Note: the PDK is modified. The flow below ran on IHP SG13G2 with a modified .lib file, in which the cells' delays, pin capacitances and power were randomly rescaled. The results are therefore not those of the original IHP SG13G2. The other PDK files (.lef, .gds, wire RC) are unchanged.

==> src/rtl/counter_pkg.sv <==
// Shared types and parameter-legality helper for the up/down event counter.
package counter_pkg;

   typedef enum logic {
      DIR_DOWN = 1'b0,
      DIR_UP   = 1'b1
   } count_dir_e;

   typedef enum logic {
      MODE_WRAP = 1'b0,
      MODE_SAT  = 1'b1
   } bound_mode_e;

   localparam int MIN_WIDTH  = 1;
   localparam int MAX_WIDTH  = 32;
   localparam longint MIN_MODULO = 2;

   // 64-bit arithmetic so MODULO may equal 2**32 when WIDTH is 32.
   function automatic bit modulo_legal(input int width, input longint modulo);
      longint span;
      if (width < MIN_WIDTH || width > MAX_WIDTH) begin
         return 1'b0;
      end
      span = longint'(1) << width;
      return (modulo >= MIN_MODULO) && (modulo <= span);
   endfunction

endpackage

==> src/rtl/counter_next_calc.sv <==
// Combinational step of the counter: next value and bound detection for one enabled edge.
module counter_next_calc
   import counter_pkg::*;
#(
   parameter int               WIDTH   = 4,
   parameter logic [WIDTH-1:0] MAX_VAL = '1
) (
   input  logic [WIDTH-1:0] cnt,
   input  logic             en,
   input  logic             up_dn,
   input  logic             sat_mode,
   output logic [WIDTH-1:0] next_cnt,
   output logic             hit_bound
);

   count_dir_e  dir;
   bound_mode_e mode;

   assign dir  = count_dir_e'(up_dn);
   assign mode = bound_mode_e'(sat_mode);

   // Bounds are checked before stepping so a short modulus never relies on natural rollover.
   always_comb begin
      next_cnt  = cnt;
      hit_bound = 1'b0;
      if (en) begin
         if (dir == DIR_UP) begin
            if (cnt == MAX_VAL) begin
               hit_bound = 1'b1;
               if (mode == MODE_WRAP) begin
                  next_cnt = '0;
               end
            end else begin
               next_cnt = cnt + WIDTH'(1);
            end
         end else begin
            if (cnt == '0) begin
               hit_bound = 1'b1;
               if (mode == MODE_WRAP) begin
                  next_cnt = MAX_VAL;
               end
            end else begin
               next_cnt = cnt - WIDTH'(1);
            end
         end
      end
   end

endmodule

==> src/rtl/counter_updown_mod.sv <==
// General-purpose up/down counter with wrap/saturate, load, clear, terminal-count pulse
// and sticky overflow; WIDTH=4/MODULO=16 behaves as the legacy 4-bit enable counter.
module counter_updown_mod
   import counter_pkg::*;
#(
   parameter int     WIDTH  = 4,
   parameter longint MODULO = 16
) (
   input  logic             clk,
   input  logic             rst_n,
   input  logic             clr,
   input  logic             load,
   input  logic [WIDTH-1:0] load_val,
   input  logic             en,
   input  logic             up_dn,
   input  logic             sat_mode,
   output logic [WIDTH-1:0] cnt,
   output logic             tc,
   output logic             ovf,
   output logic             load_err,
   output logic             at_max,
   output logic             at_min
);

   if (!modulo_legal(WIDTH, MODULO)) begin : g_param_err
      $fatal(1, "counter_updown_mod: illegal WIDTH/MODULO combination");
   end

   localparam logic [WIDTH-1:0] MAX_VAL = WIDTH'(MODULO - 1);
   localparam logic [WIDTH:0]   MOD_EXT = (WIDTH + 1)'(MODULO);

   logic [WIDTH-1:0] cnt_q, cnt_d;
   logic             tc_q, tc_d;
   logic             ovf_q, ovf_d;
   logic             load_err_q, load_err_d;
   logic [WIDTH-1:0] step_cnt;
   logic             step_hit;
   logic             load_ok;

   counter_next_calc #(
      .WIDTH   (WIDTH),
      .MAX_VAL (MAX_VAL)
   ) u_next (
      .cnt       (cnt_q),
      .en        (en),
      .up_dn     (up_dn),
      .sat_mode  (sat_mode),
      .next_cnt  (step_cnt),
      .hit_bound (step_hit)
   );

   assign load_ok = ({1'b0, load_val} < MOD_EXT);

   // Priority clr > load > en; pulses fall back to 0 unless an action raises them.
   always_comb begin
      cnt_d      = cnt_q;
      ovf_d      = ovf_q;
      tc_d       = 1'b0;
      load_err_d = 1'b0;
      if (clr) begin
         cnt_d = '0;
         ovf_d = 1'b0;
      end else if (load) begin
         if (load_ok) begin
            cnt_d = load_val;
         end else begin
            load_err_d = 1'b1;
         end
      end else if (en) begin
         cnt_d = step_cnt;
         if (step_hit) begin
            tc_d  = 1'b1;
            ovf_d = 1'b1;
         end
      end
   end

   always_ff @(posedge clk) begin
      if (!rst_n) begin
         cnt_q      <= '0;
         tc_q       <= 1'b0;
         ovf_q      <= 1'b0;
         load_err_q <= 1'b0;
      end else begin
         cnt_q      <= cnt_d;
         tc_q       <= tc_d;
         ovf_q      <= ovf_d;
         load_err_q <= load_err_d;
      end
   end

   assign cnt      = cnt_q;
   assign tc       = tc_q;
   assign ovf      = ovf_q;
   assign load_err = load_err_q;
   assign at_max   = (cnt_q == MAX_VAL);
   assign at_min   = (cnt_q == '0);

endmodule

==> config.mk <==
export PLATFORM = ihp-sg13g2
export DESIGN_NAME = counter_updown_mod
export DESIGN_NICKNAME = d
export VERILOG_FILES = /design/src/rtl/counter_pkg.sv /design/src/rtl/counter_next_calc.sv /design/src/rtl/counter_updown_mod.sv
export SDC_FILE = /design/constraint.sdc
export NUM_CORES = 1
export LEC_CHECK = 0
export ABC_CLOCK_PERIOD_IN_PS = 2350
export BUFFER_PORTS_ARGS = -buffer_cell sg13g2_buf_2
export CAP_MARGIN = 20
export CORE_AREA = 25 25 88 91
export DETAILED_ROUTE_END_ITERATION = 8
export DIE_AREA = 0 0 113 116
export GPL_TIMING_DRIVEN = 1
export LIB_FILES = /design/modified/sg13g2_stdcell_typ_1p20V_25C.lib
export PLACE_DENSITY_LB_ADDON = 0.1
export SLEW_MARGIN = 40
export SYNTH_ARGS = -nofsm -noshare
export SYNTH_HDL_FRONTEND = slang
export SYNTH_HIERARCHICAL = 1
export SYNTH_SLANG_ARGS = --single-unit
==> constraint.sdc <==
create_clock -name clk -period 2.35 [get_ports clk]
set_clock_uncertainty 0.2 [all_clocks]
set_input_delay 0.1175 -clock clk [delete_from_list [all_inputs] [get_ports clk]]
set_output_delay 0.1175 -clock clk [all_outputs]
set_load 0.03 [all_outputs]
==> ihp-sg13g2_excerpts/config.mk <==
# Some lines of ihp-sg13g2/config.mk
# A value set with ?= is a default, which the design's own settings replace.
export DONT_USE_CELLS += \
sg13g2_lgcp_1 \
sg13g2_sighold \
sg13g2_slgcp_1 \
sg13g2_dfrbp_2
export IO_PLACER_V ?= Metal2
export IO_PLACER_H ?= Metal3
export MIN_ROUTING_LAYER    ?= Metal2
export MAX_ROUTING_LAYER    ?= Metal5
==> ihp-sg13g2_excerpts/tech.lef <==
# Some lines of ihp-sg13g2/lef/sg13g2_tech.lef
LAYER Metal1
  TYPE ROUTING ;
  DIRECTION HORIZONTAL ;
  PITCH 0.42 ;
  WIDTH 0.16 ;
END Metal1
LAYER Metal2
  TYPE ROUTING ;
  DIRECTION VERTICAL ;
  PITCH 0.48 ;
  WIDTH 0.20 ;
END Metal2
LAYER Metal3
  TYPE ROUTING ;
  DIRECTION HORIZONTAL ;
  PITCH 0.42 ;
  WIDTH 0.20 ;
END Metal3
LAYER Metal4
  TYPE ROUTING ;
  DIRECTION VERTICAL ;
  PITCH 0.48 ;
  WIDTH 0.20 ;
END Metal4
LAYER Metal5
  TYPE ROUTING ;
  DIRECTION HORIZONTAL ;
  PITCH 0.42 ;
  WIDTH 0.20 ;
END Metal5
# Some lines of ihp-sg13g2/lef/sg13g2_stdcell.lef
SITE CoreSite
  CLASS CORE ;
  SIZE 0.48 BY 3.78 ;
END CoreSite
==> ihp-sg13g2_excerpts/setRC.tcl <==
# Some lines of ihp-sg13g2/setRC.tcl
# kohm/um and pF/um, for estimates until the routed wires are extracted.
set_layer_rc -layer Metal2 -resistance 2.53519E-03 -capacitance 1.69121E-04
set_layer_rc -layer Metal3 -resistance 1.54329E-03 -capacitance 1.82832E-04
set_layer_rc -layer Metal4 -resistance 6.31424E-04 -capacitance 1.66454E-04
set_layer_rc -layer Metal5 -resistance 6.84051E-04 -capacitance 8.57431E-05
set_wire_rc -signal -resistance 2.07259E-03 -capacitance 1.73072E-04
set_wire_rc -clock -resistance 2.48603E-03 -capacitance 1.44812E-04
==> ihp-sg13g2_excerpts/modified/cells.lib <==
/* modified .lib: these are not the original PDK's values */
/* An excerpt, not the whole library; the values are the modified ones that the flow read. It holds,
   for a selection of cell families, the type with the most instances after synthesis of the first
   run. Some cells of the worst setup path after synthesis of the first run are included. Delay
   tables are given for some arcs of that path, cut to the rows and columns near its slews and
   loads. Of an arc's conditions, only those that set its delay on the path are kept. The other
   tables are samples, cut to their first index points. Other cells, attributes and tables are
   omitted. */
/* /design/modified/sg13g2_stdcell_typ_1p20V_25C.lib (modified) */
library (sg13g2_stdcell_typ_1p20V_25C) {
  delay_model : table_lookup;
  capacitive_load_unit (1,pf);
  leakage_power_unit : "1pW";
  time_unit : "1ns";
  voltage_unit : "1V";
  nom_voltage : 1.2;
  power_lut_template (POWER_7x7ds1) {
    variable_1 : input_transition_time;
    variable_2 : total_output_net_capacitance;
  }
  lu_table_template (TIMING_DELAY_7x7ds1) {
    variable_1 : input_net_transition;
    variable_2 : total_output_net_capacitance;
  }
  power_lut_template (passive_POWER_7x1ds1) {
    variable_1 : input_transition_time;
  }
  cell (sg13g2_a21oi_1) {
    area : 9.072;
    cell_leakage_power : 312.522;
    pin (Y) {
      direction : "output";
      function : "!((A1*A2)+B1)";
    }
    pin (A1) {
      direction : "input";
      capacitance : 0.00250155;
      rise_capacitance : 0.00247831;
      fall_capacitance : 0.00252479;
    }
    pin (A2) {
      direction : "input";
      capacitance : 0.00253108;
      rise_capacitance : 0.00256953;
      fall_capacitance : 0.00249262;
    }
    pin (B1) {
      direction : "input";
      capacitance : 0.00238898;
      rise_capacitance : 0.0024475;
      fall_capacitance : 0.00233047;
    }
  }
  cell (sg13g2_a22oi_1) {
    area : 10.8486;
    pin (Y) {
      direction : "output";
      function : "!((A1*A2)+(B1*B2))";
      timing () {
        related_pin : "A2";
        timing_sense : negative_unate;
        timing_type : combinational;
        when : "(A1 * B1)";
        cell_fall (TIMING_DELAY_7x7ds1) {
          index_1 ("0.0186, 0.0966, 0.174");
          index_2 ("0.001, 0.0234");
          values ( \
            "0.0667676, 0.197826", \
            "0.108428, 0.249344", \
            "0.136771, 0.294415" \
          );
        }
      }
    }
    pin (A1) {
      direction : "input";
      capacitance : 0.002576;
      rise_capacitance : 0.00255687;
      fall_capacitance : 0.00259512;
    }
    pin (A2) {
      direction : "input";
      capacitance : 0.00256942;
      rise_capacitance : 0.00261206;
      fall_capacitance : 0.00252679;
    }
    pin (B1) {
      direction : "input";
      capacitance : 0.00252143;
      rise_capacitance : 0.00263529;
      fall_capacitance : 0.00240758;
    }
    pin (B2) {
      direction : "input";
      capacitance : 0.00250277;
      rise_capacitance : 0.0025554;
      fall_capacitance : 0.00245016;
    }
  }
  cell (sg13g2_and4_1) {
    area : 14.5152;
    cell_leakage_power : 302.299;
    pin (X) {
      direction : "output";
      function : "(A*B*C*D)";
      timing () {
        related_pin : "D";
        timing_sense : positive_unate;
        timing_type : combinational;
        cell_rise (TIMING_DELAY_7x7ds1) {
          index_1 ("0.0186, 0.0966");
          index_2 ("0.001, 0.0234");
          values ( \
            "0.195537, 0.311521", \
            "0.234667, 0.351187" \
          );
        }
      }
    }
    pin (A) {
      direction : "input";
      capacitance : 0.00177733;
      rise_capacitance : 0.0017673;
      fall_capacitance : 0.00178736;
    }
    pin (B) {
      direction : "input";
      capacitance : 0.00187184;
      rise_capacitance : 0.0018977;
      fall_capacitance : 0.00184598;
    }
    pin (C) {
      direction : "input";
      capacitance : 0.00186839;
      rise_capacitance : 0.00190123;
      fall_capacitance : 0.00183556;
    }
    pin (D) {
      direction : "input";
      capacitance : 0.00187436;
      rise_capacitance : 0.00191428;
      fall_capacitance : 0.00183444;
    }
  }
  cell (sg13g2_buf_1) {
    area : 7.2576;
    cell_leakage_power : 228.356;
    pin (X) {
      direction : "output";
      function : "A";
    }
    pin (A) {
      direction : "input";
      capacitance : 0.00167491;
      rise_capacitance : 0.00169662;
      fall_capacitance : 0.0016532;
    }
  }
  cell (sg13g2_buf_8) {
    area : 23.5872;
    pin (X) {
      direction : "output";
      function : "A";
      timing () {
        related_pin : "A";
        timing_sense : positive_unate;
        timing_type : combinational;
        cell_rise (TIMING_DELAY_7x7ds1) {
          index_1 ("0.0186, 0.0966, 0.174");
          index_2 ("0.001, 0.1872");
          values ( \
            "0.0620161, 0.142869", \
            "0.103983, 0.186141", \
            "0.131286, 0.215624" \
          );
        }
      }
    }
    pin (A) {
      direction : "input";
      capacitance : 0.00633868;
      rise_capacitance : 0.00644455;
      fall_capacitance : 0.00623281;
    }
  }
  cell (sg13g2_dfrbpq_1) {
    area : 48.9888;
    cell_leakage_power : 1398.81;
    pin (Q) {
      direction : "output";
      function : "IQ";
      timing () {
        related_pin : "CLK";
        timing_sense : non_unate;
        timing_type : rising_edge;
        cell_rise (TIMING_DELAY_7x7ds1) {
          index_1 ("0.0186, 0.0966");
          index_2 ("0.0234, 0.039, 0.0648");
          values ( \
            "0.208263, 0.24898, 0.316537", \
            "0.24412, 0.284946, 0.352167" \
          );
        }
      }
    }
    pin (CLK) {
      direction : "input";
      capacitance : 0.00274198;
      rise_capacitance : 0.00293966;
      fall_capacitance : 0.00251136;
      internal_power () {
        rise_power (passive_POWER_7x1ds1) {
          index_1 ("0.0186, 0.0966");
          values ( \
            "0.0079537, 0.00767556" \
          );
        }
      }
    }
    pin (D) {
      direction : "input";
      capacitance : 0.00140542;
      rise_capacitance : 0.00139543;
      fall_capacitance : 0.00141542;
    }
    pin (RESET_B) {
      direction : "input";
      capacitance : 0.00503579;
      rise_capacitance : 0.00504562;
      fall_capacitance : 0.0050276;
    }
    ff (IQ,IQN) {
      clear : "RESET_B'";
      clocked_on : "CLK";
      next_state : "D";
    }
  }
  cell (sg13g2_inv_1) {
    area : 5.4432;
    cell_leakage_power : 110.256;
    pin (Y) {
      direction : "output";
      function : "!(A)";
      timing () {
        related_pin : "A";
        timing_sense : negative_unate;
        timing_type : combinational;
        cell_rise (TIMING_DELAY_7x7ds1) {
          index_1 ("0.0186, 0.0966");
          index_2 ("0.001, 0.0234, 0.039");
          values ( \
            "0.0197421, 0.081501, 0.123012", \
            "0.0382401, 0.122284, 0.165448" \
          );
        }
      }
    }
    pin (A) {
      direction : "input";
      capacitance : 0.00272408;
      rise_capacitance : 0.00277324;
      fall_capacitance : 0.00267492;
    }
  }
  cell (sg13g2_mux2_1) {
    area : 18.144;
    cell_leakage_power : 527.165;
    pin (X) {
      direction : "output";
      function : "(!S*A0)+(S*A1)";
      timing () {
        related_pin : "A1";
        timing_sense : positive_unate;
        timing_type : combinational;
        cell_fall (TIMING_DELAY_7x7ds1) {
          index_1 ("0.0186, 0.0966");
          index_2 ("0.001, 0.0234");
          values ( \
            "0.14258, 0.252499", \
            "0.189152, 0.300522" \
          );
        }
      }
    }
    pin (A0) {
      direction : "input";
      capacitance : 0.00233566;
      rise_capacitance : 0.00237133;
      fall_capacitance : 0.00229999;
    }
    pin (A1) {
      direction : "input";
      capacitance : 0.00242307;
      rise_capacitance : 0.0024586;
      fall_capacitance : 0.00238755;
    }
    pin (S) {
      direction : "input";
      capacitance : 0.00424226;
      rise_capacitance : 0.00428114;
      fall_capacitance : 0.00420339;
    }
  }
  cell (sg13g2_nand2b_1) {
    area : 9.072;
    cell_leakage_power : 320.259;
    pin (Y) {
      direction : "output";
      function : "!(!A_N*B)";
      timing () {
        related_pin : "A_N";
        timing_sense : positive_unate;
        timing_type : combinational;
        cell_rise (TIMING_DELAY_7x7ds1) {
          index_1 ("0.0186, 0.0966, 0.174");
          index_2 ("0.001, 0.0234");
          values ( \
            "0.0651124, 0.146954", \
            "0.106801, 0.189356", \
            "0.133094, 0.216404" \
          );
        }
      }
      internal_power () {
        related_pin : "B";
        rise_power (POWER_7x7ds1) {
          index_1 ("0.0186, 0.0966, 0.174");
          index_2 ("0.001, 0.0234, 0.039");
          values ( \
            "0.00105928, 0.00113867, 0.00112509", \
            "0.000984272, 0.00107028, 0.00108281", \
            "0.00105188, 0.001039, 0.00105797" \
          );
        }
      }
    }
    pin (A_N) {
      direction : "input";
      capacitance : 0.00235429;
      rise_capacitance : 0.00238571;
      fall_capacitance : 0.00232287;
    }
    pin (B) {
      direction : "input";
      capacitance : 0.00317664;
      rise_capacitance : 0.0033009;
      fall_capacitance : 0.00305239;
    }
  }
  cell (sg13g2_nor2_1) {
    area : 7.2576;
    cell_leakage_power : 161.701;
    pin (Y) {
      direction : "output";
      function : "!(A+B)";
      timing () {
        related_pin : "B";
        timing_sense : negative_unate;
        timing_type : combinational;
        cell_fall (TIMING_DELAY_7x7ds1) {
          index_1 ("0.0966, 0.174");
          index_2 ("0.001, 0.0234");
          values ( \
            "0.0419006, 0.116188", \
            "0.0529073, 0.149532" \
          );
        }
      }
    }
    pin (A) {
      direction : "input";
      capacitance : 0.00231092;
      rise_capacitance : 0.00228926;
      fall_capacitance : 0.00233258;
    }
    pin (B) {
      direction : "input";
      capacitance : 0.00221849;
      rise_capacitance : 0.00227451;
      fall_capacitance : 0.00216246;
    }
  }
  cell (sg13g2_o21ai_1) {
    area : 9.072;
    cell_leakage_power : 298.87;
    pin (Y) {
      direction : "output";
      function : "!((A1+A2)*B1)";
      timing () {
        related_pin : "A2";
        timing_sense : negative_unate;
        timing_type : combinational;
        cell_rise (TIMING_DELAY_7x7ds1) {
          index_1 ("0.0186, 0.0966");
          index_2 ("0.001, 0.0234, 0.039");
          values ( \
            "0.0976679, 0.361328, 0.540639", \
            "0.146789, 0.420827, 0.600726" \
          );
        }
      }
      internal_power () {
        related_pin : "B1";
        rise_power (POWER_7x7ds1) {
          index_1 ("0.0186, 0.0966, 0.174");
          index_2 ("0.001, 0.0234");
          values ( \
            "0.00108747, 0.00141724", \
            "0.000988987, 0.00126568", \
            "0.0010842, 0.0011728" \
          );
        }
      }
    }
    pin (A1) {
      direction : "input";
      capacitance : 0.00279839;
      rise_capacitance : 0.00287527;
      fall_capacitance : 0.0027215;
    }
    pin (A2) {
      direction : "input";
      capacitance : 0.0027727;
      rise_capacitance : 0.00292786;
      fall_capacitance : 0.00261754;
    }
    pin (B1) {
      direction : "input";
      capacitance : 0.00266399;
      rise_capacitance : 0.00273868;
      fall_capacitance : 0.0025893;
    }
  }
  cell (sg13g2_tiehi) {
    area : 7.2576;
    cell_leakage_power : 80.7119;
    pin (L_HI) {
      direction : "output";
      function : "1";
    }
  }
}
(results with the modified .lib)
# ---- Word level (Yosys, flattened, before mapping)
# Index checks and enable logic that the tools add are counted.
dict set report op_classes {
  muxes 12
  shifts 0
  eq_ne 3
  n_mul 0
  bitwise 3
  n_reduce_logical 6
  n_div 0
  magnitude_cmp 0
  n_addsub 2
}
# cell n
set ops {}
lappend ops {{two-way mux 4 bit} 7}
lappend ops {{!= test 4 bit (second input constant)} 2}
lappend ops {{AND reduction 3 bit} 2}
lappend ops {{two-way mux 1 bit} 5}
lappend ops {{adder 4 x 1 -> 4 bit (second input constant)} 1}
lappend ops {{== test 4 bit (second input constant)} 1}
lappend ops {{zero test 4 bit} 1}
lappend ops {{OR reduction 4 bit} 1}
lappend ops {{subtractor 4 x 1 -> 4 bit (second input constant)} 1}
lappend ops {{inverter 1 bit} 3}
lappend ops {{nonzero test 2 bit} 1}
lappend ops {{OR reduction 2 bit} 1}
dict set report totals {
  memories 0
  out_inout_bits 9
  wordCells 29
  ram_bits 0
  input_bits 11
  latchBits 0
  romBits 0
  regBits 6
}

# ---- Logic depth before layout (Yosys ltp)
# Gate-level depths: netlist of the first run.
dict set report depth {
  word_depth 5
  ltp_mapped 9
  depth_no_buf 7
}

# ---- By module
# The synthesis of the first run kept the hierarchy.
# module cells_per_inst area_per_inst_um2 instances
set modules_own_cells {}
lappend modules_own_cells {counter_updown_mod 33 573.4 1}
lappend modules_own_cells {counter_next_calc 42 433.6 1}

# ---- Worst setup path before layout of the first run
# Ideal clock, no wire load.
dict set report synth_timing {
  path_kind {register -> register}
  from {register cnt_q[0], in the netlist cnt[0]}
  to {register cnt_q[3], in the netlist cnt[3]}
  period_less_slack_ns 1.770
  slack_ns 0.580
  setup_time_ns 0.114
  path_stages_with_launch 10
  t_arrival_ns 1.456
  required_ns 2.036
  cell_sequence {dfrbpq_1 > buf_16 > and4_1 > buf_8 > a21oi_2 > o21ai_1 > a22oi_1 > mux2_1 > o21ai_1 > nor2_1}
}
dict set report synth_via {
  elab_chain_cells 5
  word_cells_on_any_way 12
  cone_classes {add/sub: 2; eq/ne: 3; mux: 5; reduce/logical: 2}
}
# element line
set synth_lines {}
lappend synth_lines {{from (decl)} counter_updown_mod.sv:32} ;# logic [WIDTH-1:0] cnt_q, cnt_d;
lappend synth_lines {{from (signal assigned)} counter_updown_mod.sv:85} ;# cnt_q <= cnt_d;
lappend synth_lines {{subtractor 4 x 1 -> 4 bit (tied with other cells)} counter_next_calc.sv:43} ;# next_cnt = cnt - WIDTH'(1);
lappend synth_lines {{two-way mux 4 bit, on equally long branches} {counter_next_calc.sv:37, counter_next_calc.sv:28}}
lappend synth_lines {{two-way mux 4 bit *} counter_next_calc.sv:27} ;# if (dir == DIR_UP) begin
lappend synth_lines {{via step_cnt[3]} counter_updown_mod.sv:36} ;# logic [WIDTH-1:0] step_cnt;
lappend synth_lines {{two-way mux 4 bit *} counter_updown_mod.sv:69} ;# end else if (en) begin
lappend synth_lines {{two-way mux 4 bit *} counter_updown_mod.sv:63} ;# end else if (load) begin
# The timed path passes the listed nets; every way through them passes the cells marked *. The select of a mux whose other input is x is not followed.
# A chain may end at the register's enable or synchronous reset.

# ---- Worst setup path after layout of the first run
dict set report layout_timing {
  from {register cnt_q[1], in the netlist cnt[1]}
  to {register cnt_q[3], in the netlist cnt[3]}
}
# Same word-level chain as after synthesis.

# ---- Use of the excerpt's cells after synthesis of the first run
# cell n total_area_um2
set synth_cell_usage {}
lappend synth_cell_usage {o21ai_1 11 99.8}
lappend synth_cell_usage {nand2b_1 8 72.6}
lappend synth_cell_usage {nor2_1 8 58.1}
lappend synth_cell_usage {a21oi_1 7 63.5}
lappend synth_cell_usage {dfrbpq_1 6 293.9}
lappend synth_cell_usage {inv_1 5 27.2}
lappend synth_cell_usage {mux2_1 4 72.6}
lappend synth_cell_usage {and4_1 2 29.0}
lappend synth_cell_usage {a22oi_1 2 21.7}
lappend synth_cell_usage {buf_1 2 14.5}
lappend synth_cell_usage {buf_8 1 23.6}
lappend synth_cell_usage {tiehi 1 7.3}
lappend synth_cell_usage {{other types (11)} 18 223.2}
lappend synth_cell_usage {{all cells} 75 1006.9}

# ---- Worst setup path after synthesis of the first run, arc by arc
# Ideal clock, no wire load.
dict set report synth_launch {
  path_kind {register -> register}
  launch_clock_arrival_ns 0.0000
}
# cell pins edges input_transition_ns load_pF cell_delay_ns
set synth_path_arcs {}
lappend synth_path_arcs {dfrbpq_1 CLK->Q rise->rise 0.0000 0.0494 0.2676}
lappend synth_path_arcs {buf_16 A->X rise->rise 0.1948 0.0266 0.1422}
lappend synth_path_arcs {and4_1 D->X rise->rise 0.0324 0.0064 0.2307}
lappend synth_path_arcs {buf_8 A->X rise->rise 0.0785 0.0172 0.1014}
lappend synth_path_arcs {a21oi_2 A2->Y rise->fall 0.0277 0.0026 0.0655}
lappend synth_path_arcs {o21ai_1 A2->Y fall->rise 0.0779 0.0026 0.1546}
lappend synth_path_arcs {a22oi_1 A2->Y rise->fall 0.1190 0.0024 0.1256}
lappend synth_path_arcs {mux2_1 A1->X fall->fall 0.0794 0.0026 0.1869}
lappend synth_path_arcs {o21ai_1 A2->Y fall->rise 0.0560 0.0023 0.1365}
lappend synth_path_arcs {nor2_1 B->Y rise->fall 0.1085 0.0014 0.0450}
dict set report synth_path_end {
  t_arrival_ns 1.4560
  required_ns 2.0364
  slack_ns 0.5804
}

(results with the modified .lib)
==> results.sh, run 1 <==
export IMPL_wl_metal2_um=1384
export IMPL_crit_top_cell="o21ai_1"
export IMPL_fmax_mhz=574.9
export IMPL_r2r_cells=7
export IMPL_taps=0
export IMPL_crit_chain="and4_1, a21oi_2, o21ai_1, a22oi_1, mux2_1, o21ai_1, nor2_1"
export IMPL_die_h_um=116
export IMPL_numCtsBuffers=3
export IMPL_grt_pass1_vias=575
export IMPL_end_kind="register"
export IMPL_synth_flop_cell="dfrbpq_1"
export IMPL_drtIter0Drc=27
export IMPL_htree_num_levels=1
export IMPL_crit_end="cnt[3]"
export IMPL_clkSlewWorstSetupHoldPaths_ns=0.04
export IMPL_r2r_start="cnt[1]"
export IMPL_pwr_share_clk_pct=19.2
export IMPL_netlist_area_um2=1007
export IMPL_maxCapViolations=0
export IMPL_crit_path_max_incr_delay_ns=0.34
export IMPL_clk_latency_ns=0.15
export IMPL_setup_violations=0
export IMPL_wl_per_cell_um=22.79
export IMPL_fin_setup_tns_ns=0
export IMPL_leakage_nw=255.6
export IMPL_num_rows=17
export IMPL_area_growth_pct=17.84
export IMPL_grt_total_usage_pct=2.583
export IMPL_top_layer_used="Metal3"
export IMPL_tightestPinTransition_ns=0.2427
export IMPL_coreArea_um2=4010
export IMPL_port_buffers=18
export IMPL_num_io_pins=20
export IMPL_power_density_nw_per_um2=155.1
export IMPL_final_instance_count_excl_fill=103
export IMPL_arrival_ns=1.58
export IMPL_cts_root_buf="buf_2"
export IMPL_sw_frac_of_total_pct=27.87
export IMPL_yosys_area_top_type="dfrbpq_1"
export IMPL_power_switching_mw=0.05129
export IMPL_yosys_warnings=4
export IMPL_fill_cells=309
export IMPL_wl_metal4_um=0
export IMPL_start_kind="register"
export IMPL_drt_pass1_iter_count=4
export IMPL_required_ns=2.19
export IMPL_layout_drive_gt1_share_pct=22.33
export IMPL_relSlewSlack_pct=90.32
export IMPL_synth_seq_area_share_pct=29.19
export IMPL_critPathMaxFanout=7
export IMPL_antenna_found_initial=0
export IMPL_finish_utilization_pct=29.59
export IMPL_timing_worst_setup_path_type="register to register"
export IMPL_drc=0
export IMPL_metal3_length_um=963
export IMPL_p_int_mw=0.1325
export IMPL_cp_startpoint="cnt[1]"
export IMPL_hp_class="primary input to register"
export IMPL_ys_seq_elements=6
export IMPL_p_comb_share_pct=24.2
export IMPL_synth_area_per_cell_um2=13.43
export IMPL_synth_top_area_share_pct=29.19
export IMPL_gp_congestion=0.4934
export IMPL_via_count=546
export IMPL_seqPwrFrac_pct=56.6
export IMPL_dieArea_um2=13110
export IMPL_drtAntennaViolNets=0
export IMPL_yosysUniqueCellTypes=23
export IMPL_cts_setup_buffers=0
export IMPL_layout_min_cycle_time_ns=1.739
export IMPL_hold_ws_ns=0.02258
export IMPL_die_w_um=113
export IMPL_dpl_hpwl_um=1969
export IMPL_vias_per_cell=5.301
export IMPL_clock_sinks=6
export IMPL_syn_inst=75
export IMPL_rsz0062_at_grt="false"
export IMPL_grt_ovfl_total=0
export IMPL_cts_resized=0
export IMPL_drv_slew=0
export IMPL_drv_fanout=0
export IMPL_cts_hold_buffers=0
export IMPL_antenna_cells_inserted=0
export IMPL_initial_core_util_pct=25.11
export IMPL_cpMaxStageDelayCell="and4_1"
export IMPL_synthTopCellsByArea="dfrbpq_1 29%, o21ai_1 9.9%, mux2_1 7.2%"
export IMPL_rr_endpoint="cnt[3]"
export IMPL_timing_final_crit_share_pct=74.02
export IMPL_hold_viol=0
export IMPL_placed_cells=100
export IMPL_grt_max_degree=9
export IMPL_wirelength_um=2347
export IMPL_reg2reg_slack_ns=0.61
export IMPL_status="completed"
export IMPL_clk_path_buf_depth=2
export IMPL_cts_tree="done"
export IMPL_grt_pass1_wl_um=3614
export IMPL_nets=116
export IMPL_ir_drop_mv=0.9585
## registers in the layout, indices dropped and copies added, names as in the netlist
signal  cells
cnt         4
ovf         1
tc          1
## final cells by class
cell class	count	area, um2	share of cell area, %
clock buffer	3	27.22	2.294
inverter	5	27.22	2.294
multi-input combinational	57	573.4	48.32
sequential	6	293.9	24.77
tie	7	50.80	4.281
timing repair buffer	25	214.1	18.04
## per-stage QoR
stage	worst slack, ns	power, mW	instance area, um2
floorplan	0.5804	0.1362	1043
global placement	0.6749	0.1500	1159
detailed placement	0.6432	0.1499	1159
CTS	0.6226	0.1865	1187
global route	0.4950	0.1967	1187
finish	0.6105	0.1840	1187
## placed cells by master (no fill, tap or decap)
master / n
buf_1: 7
nand2b_1: 8
buf_2: 21
o21ai_1: 11
and4_1: 2
and2_1: 1
nor4_2: 1
tielo: 1
nand3b_1: 2
tiehi: 6
nand3_1: 2
nor2b_1: 1
mux2_1: 4
a21oi_2: 1
dfrbpq_1: 6
nor4_1: 2
nand2_1: 5
a22oi_1: 2
nor2_1: 8
a21oi_1: 7
inv_1: 5
## power by group through the flow
stage | sequential [mW] | clock (mW) | combinational [mW]
finish | 0.104 | 0.0353 | 0.0445
global route | 0.105 | 0.0412 | 0.0510
CTS | 0.104 | 0.0374 | 0.0449
detailed placement | 0.105 | 0 | 0.0445
global placement | 0.105 | 0 | 0.0447
floorplan | 0.110 | 0 | 0.0264
## worst max-delay path, delay by kind of cell, from the launching register on
kind	cells	cell delay, ns
flops	1	0.22
mux	1	0.21
compound gates	4	0.61
simple gates	2	0.39
## metal layers
layer   global-route usage [%]  up-vias
Metal5                       0        -
Metal3                   4.003        0
Metal2                   6.575      234
Metal4                       0        0
Metal1                       -      312
## cell usage after synthesis, types with 4 or more instances
master    count
dfrbpq_1      6
nor2_1        8
inv_1         5
o21ai_1      11
nand2b_1      8
nand2_1       5
mux2_1        4
a21oi_1       7
## worst min-delay path by stage
stage / from / slack [ns] / end / depth (start not counted)
global placement: ovf / 0.09 / ovf / 2
global route: rst_n / 0.04 / cnt[1] / 3
detailed placement: ovf / 0.09 / ovf / 2
CTS: rst_n / 0.02 / cnt[1] / 3
floorplan: en / 0.02 / tc / 2
finish: en / 0.02 / tc / 3
## cell families after synthesis
logic type	after synthesis	share of synthesized area, %
other	2	1.442
flip-flops	6	29.19
AND/OR/NAND/NOR	32	29.91
buffers and inverters	10	12.43
multiplexers	4	7.208
AO/OA/AOI/OAI	21	19.81
(Power assumes the default switching activity.)
==> run 2, diff against run 1 <==
ABC_AREA = 1   (was default)
ABC_CLOCK_PERIOD_IN_PS = 1740   (was 2350)
clock period = 1.74 ns   (was 2.35 ns; I/O delays follow)
(results with the modified .lib)
==> results.sh, run 2 <==
export IMPL_status="completed"
export IMPL_critPathMaxFanout=4
export IMPL_setup_violations=0
export IMPL_grt_pass1_vias=696
export IMPL_antenna_cells_inserted=0
export IMPL_fill_cells=279
export IMPL_hold_ws_ns=0.005721
export IMPL_sw_frac_of_total_pct=31.33
export IMPL_largest_reg_flops=4
export IMPL_antenna_found_initial=0
export IMPL_synth_top_cells_by_count="18 x nor2_1, 15 x inv_1, 12 x nor3_1, 12 x nor3_2, 10 x nor2b_1"
export IMPL_leakage_nw=236.7
export IMPL_dpl_hpwl_um=2183
export IMPL_clkSlewWorstSetupHoldPaths_ns=0.05
export IMPL_drv_fanout=0
export IMPL_die_w_um=113
export IMPL_synth_seq_area_share_pct=23.48
export IMPL_drv_slew=0
export IMPL_wl_per_cell_um=19.71
export IMPL_layout_drive_gt1_share_pct=39.10
export IMPL_yosysUniqueCellTypes=21
export IMPL_grt_pass1_wl_um=4060
export IMPL_yosys_warnings=4
export IMPL_drt_pass1_iter_count=4
export IMPL_drc=0
export IMPL_hold_viol=0
export IMPL_p_comb_share_pct=26.9
export IMPL_cts_tree="done"
export IMPL_num_rows=17
export IMPL_numCtsBuffers=3
export IMPL_timing_worst_setup_path_type="primary input to register"
export IMPL_fin_ws_ns=0.3771
export IMPL_seqPwrFrac_pct=52.9
export IMPL_maxCapViolations=0
export IMPL_power_density_nw_per_um2=177.5
export IMPL_ys_seq_elements=6
export IMPL_seq_area_um2=293.9
export IMPL_end_kind="register"
export IMPL_required_ns=1.59
export IMPL_initial_core_util_pct=31.22
export IMPL_place_ws_ns=0.4400
export IMPL_dpl_cell_area_um2=1413
export IMPL_yosys_area_top_type="dfrbpq_1"
export IMPL_power_switching_mw=0.08374
export IMPL_gp_congestion=0.4735
export IMPL_nets=146
export IMPL_htree_num_levels=1
export IMPL_fin_setup_tns_ns=0
export IMPL_taps=0
export IMPL_wirelength_um=2621
export IMPL_synth_area_per_cell_um2=12.15
export IMPL_cts_resized=0
export IMPL_clk_latency_ns=0.16
export IMPL_synth_flop_cell="dfrbpq_1"
export IMPL_cts_root_buf="buf_2"
export IMPL_postLayoutCellArea_um2=1506
export IMPL_synthMostInstantiatedCell="nor2_1"
export IMPL_tightestPinTransition_ns=0.2419
export IMPL_layout_common_cells="21 x buf_2, 18 x nor2_1, 15 x inv_1"
export IMPL_drtAntennaViolNets=0
export IMPL_multiInputGateArea_um2=758.4
export IMPL_pwr_share_clk_pct=20.2
export IMPL_area_growth_pct=20.29
export IMPL_ir_drop_mv=2.403
export IMPL_synth_top_area_share_pct=23.48
export IMPL_port_buffers=18
export IMPL_drtIter0Drc=54
export IMPL_p_int_mw=0.1833
export IMPL_num_io_pins=20
export IMPL_coreArea_um2=4010
export IMPL_clk_path_buf_depth=2
export IMPL_grt_max_degree=9
export IMPL_die_h_um=116
export IMPL_layout_commonest_cell="buf_2"
export IMPL_timing_final_crit_share_pct=78.33
export IMPL_syn_inst=103
export IMPL_dieArea_um2=13110
export IMPL_grt_total_usage_pct=2.849
export IMPL_via_count=683
export IMPL_hp_class="primary input to register"
export IMPL_synthTopCellsByArea="dfrbpq_1 23%, nor3_2 16%, nor2_1 10%"
export IMPL_relSlewSlack_pct=90.35
export IMPL_arrival_ns=1.21
export IMPL_grt_ovfl_total=0
export IMPL_start_kind="primary input"
export IMPL_rsz0062_at_grt="false"
export IMPL_layout_min_cycle_time_ns=1.363
export IMPL_netlist_area_um2=1252
export IMPL_clock_sinks=6
export IMPL_total_power_mw=0.2673
export IMPL_fmax_mhz=733.7
export IMPL_vias_per_cell=5.135
-- run 2: cell count changes after synthesis, sizes merged, moves of 2 or more --
cell    previous run  this run
a22oi              2         0
o21ai             11         0
mux2               4         0
nor2               8        27
inv                5        20
a21oi              8         4
nor3               0        24
buf                5         2
nand2b             8         0
nor2b              1        11
nand3              2         0
and4               2         0
nand3b             2         0
-- run 2: final timing paths --
check                                 start      to  slack (ns)  cells past startpoint
worst max-delay path                  rst_n  cnt[2]        0.38                      5
worst min-delay path            load_val[0]  cnt[0]       0.006                      4
worst max register to register       cnt[1]  cnt[0]        0.42                     11
worst min register to register          ovf     ovf        0.08                      2
-- run 2: per-layer routing --
layer / up-vias / GRT usage, % / wire, um
Metal2: 295 / 7.665 / 1504
Metal5: - / 0 / 0
Metal1: 378 / - / -
Metal3: 10 / 4.087 / 1094
Metal4: 0 / 0 / 23
-- run 2: stage by stage --
step	instances	util, %
after floorplan	108	-
after global placement	126	35.25
after detailed placement	126	35.25
after CTS	133	37.56
after global routing	133	37.56
final	133	37.56
-- run 2: power by group through the flow --
stage                     registers (mW)  clock network, mW  logic, mW
after floorplan                    0.146                  0     0.0455
after global placement             0.143                  0     0.0699
after detailed placement           0.143                  0     0.0690
after CTS                          0.141             0.0565     0.0726
after global routing               0.142             0.0634     0.0819
final                              0.141             0.0541     0.0719
-- run 2: critical path: stages --
cell,delay [ns]
dlygate4sd3_1,0.38
buf_2,0.07
nor2b_1,0.10
dlygate4sd3_1,0.46
nor2b_1,0.10
-- run 2: kinds of logic (layout without fill, tap and decap cells) --
family	after synthesis	in the layout	share of synthesized area (%)
flops	6	6	23.48
compound gates	4	4	3.333
simple gates	69	69	57.25
other cells	2	7	1.159
buf+inv	22	47	14.78
-- run 2: layout make-up --
class,count,area share [%]
inverter,20,8.795
tie,7,3.373
multi-input combinational,73,50.36
timing repair buffer,24,16.14
clock buffer,3,1.807
sequential,6,19.52
-- run 2: what timing repair did --
action                    CTS  global route
hold endpoints to repair    6             0
hold buffers                4             0
setup buffers               0             0
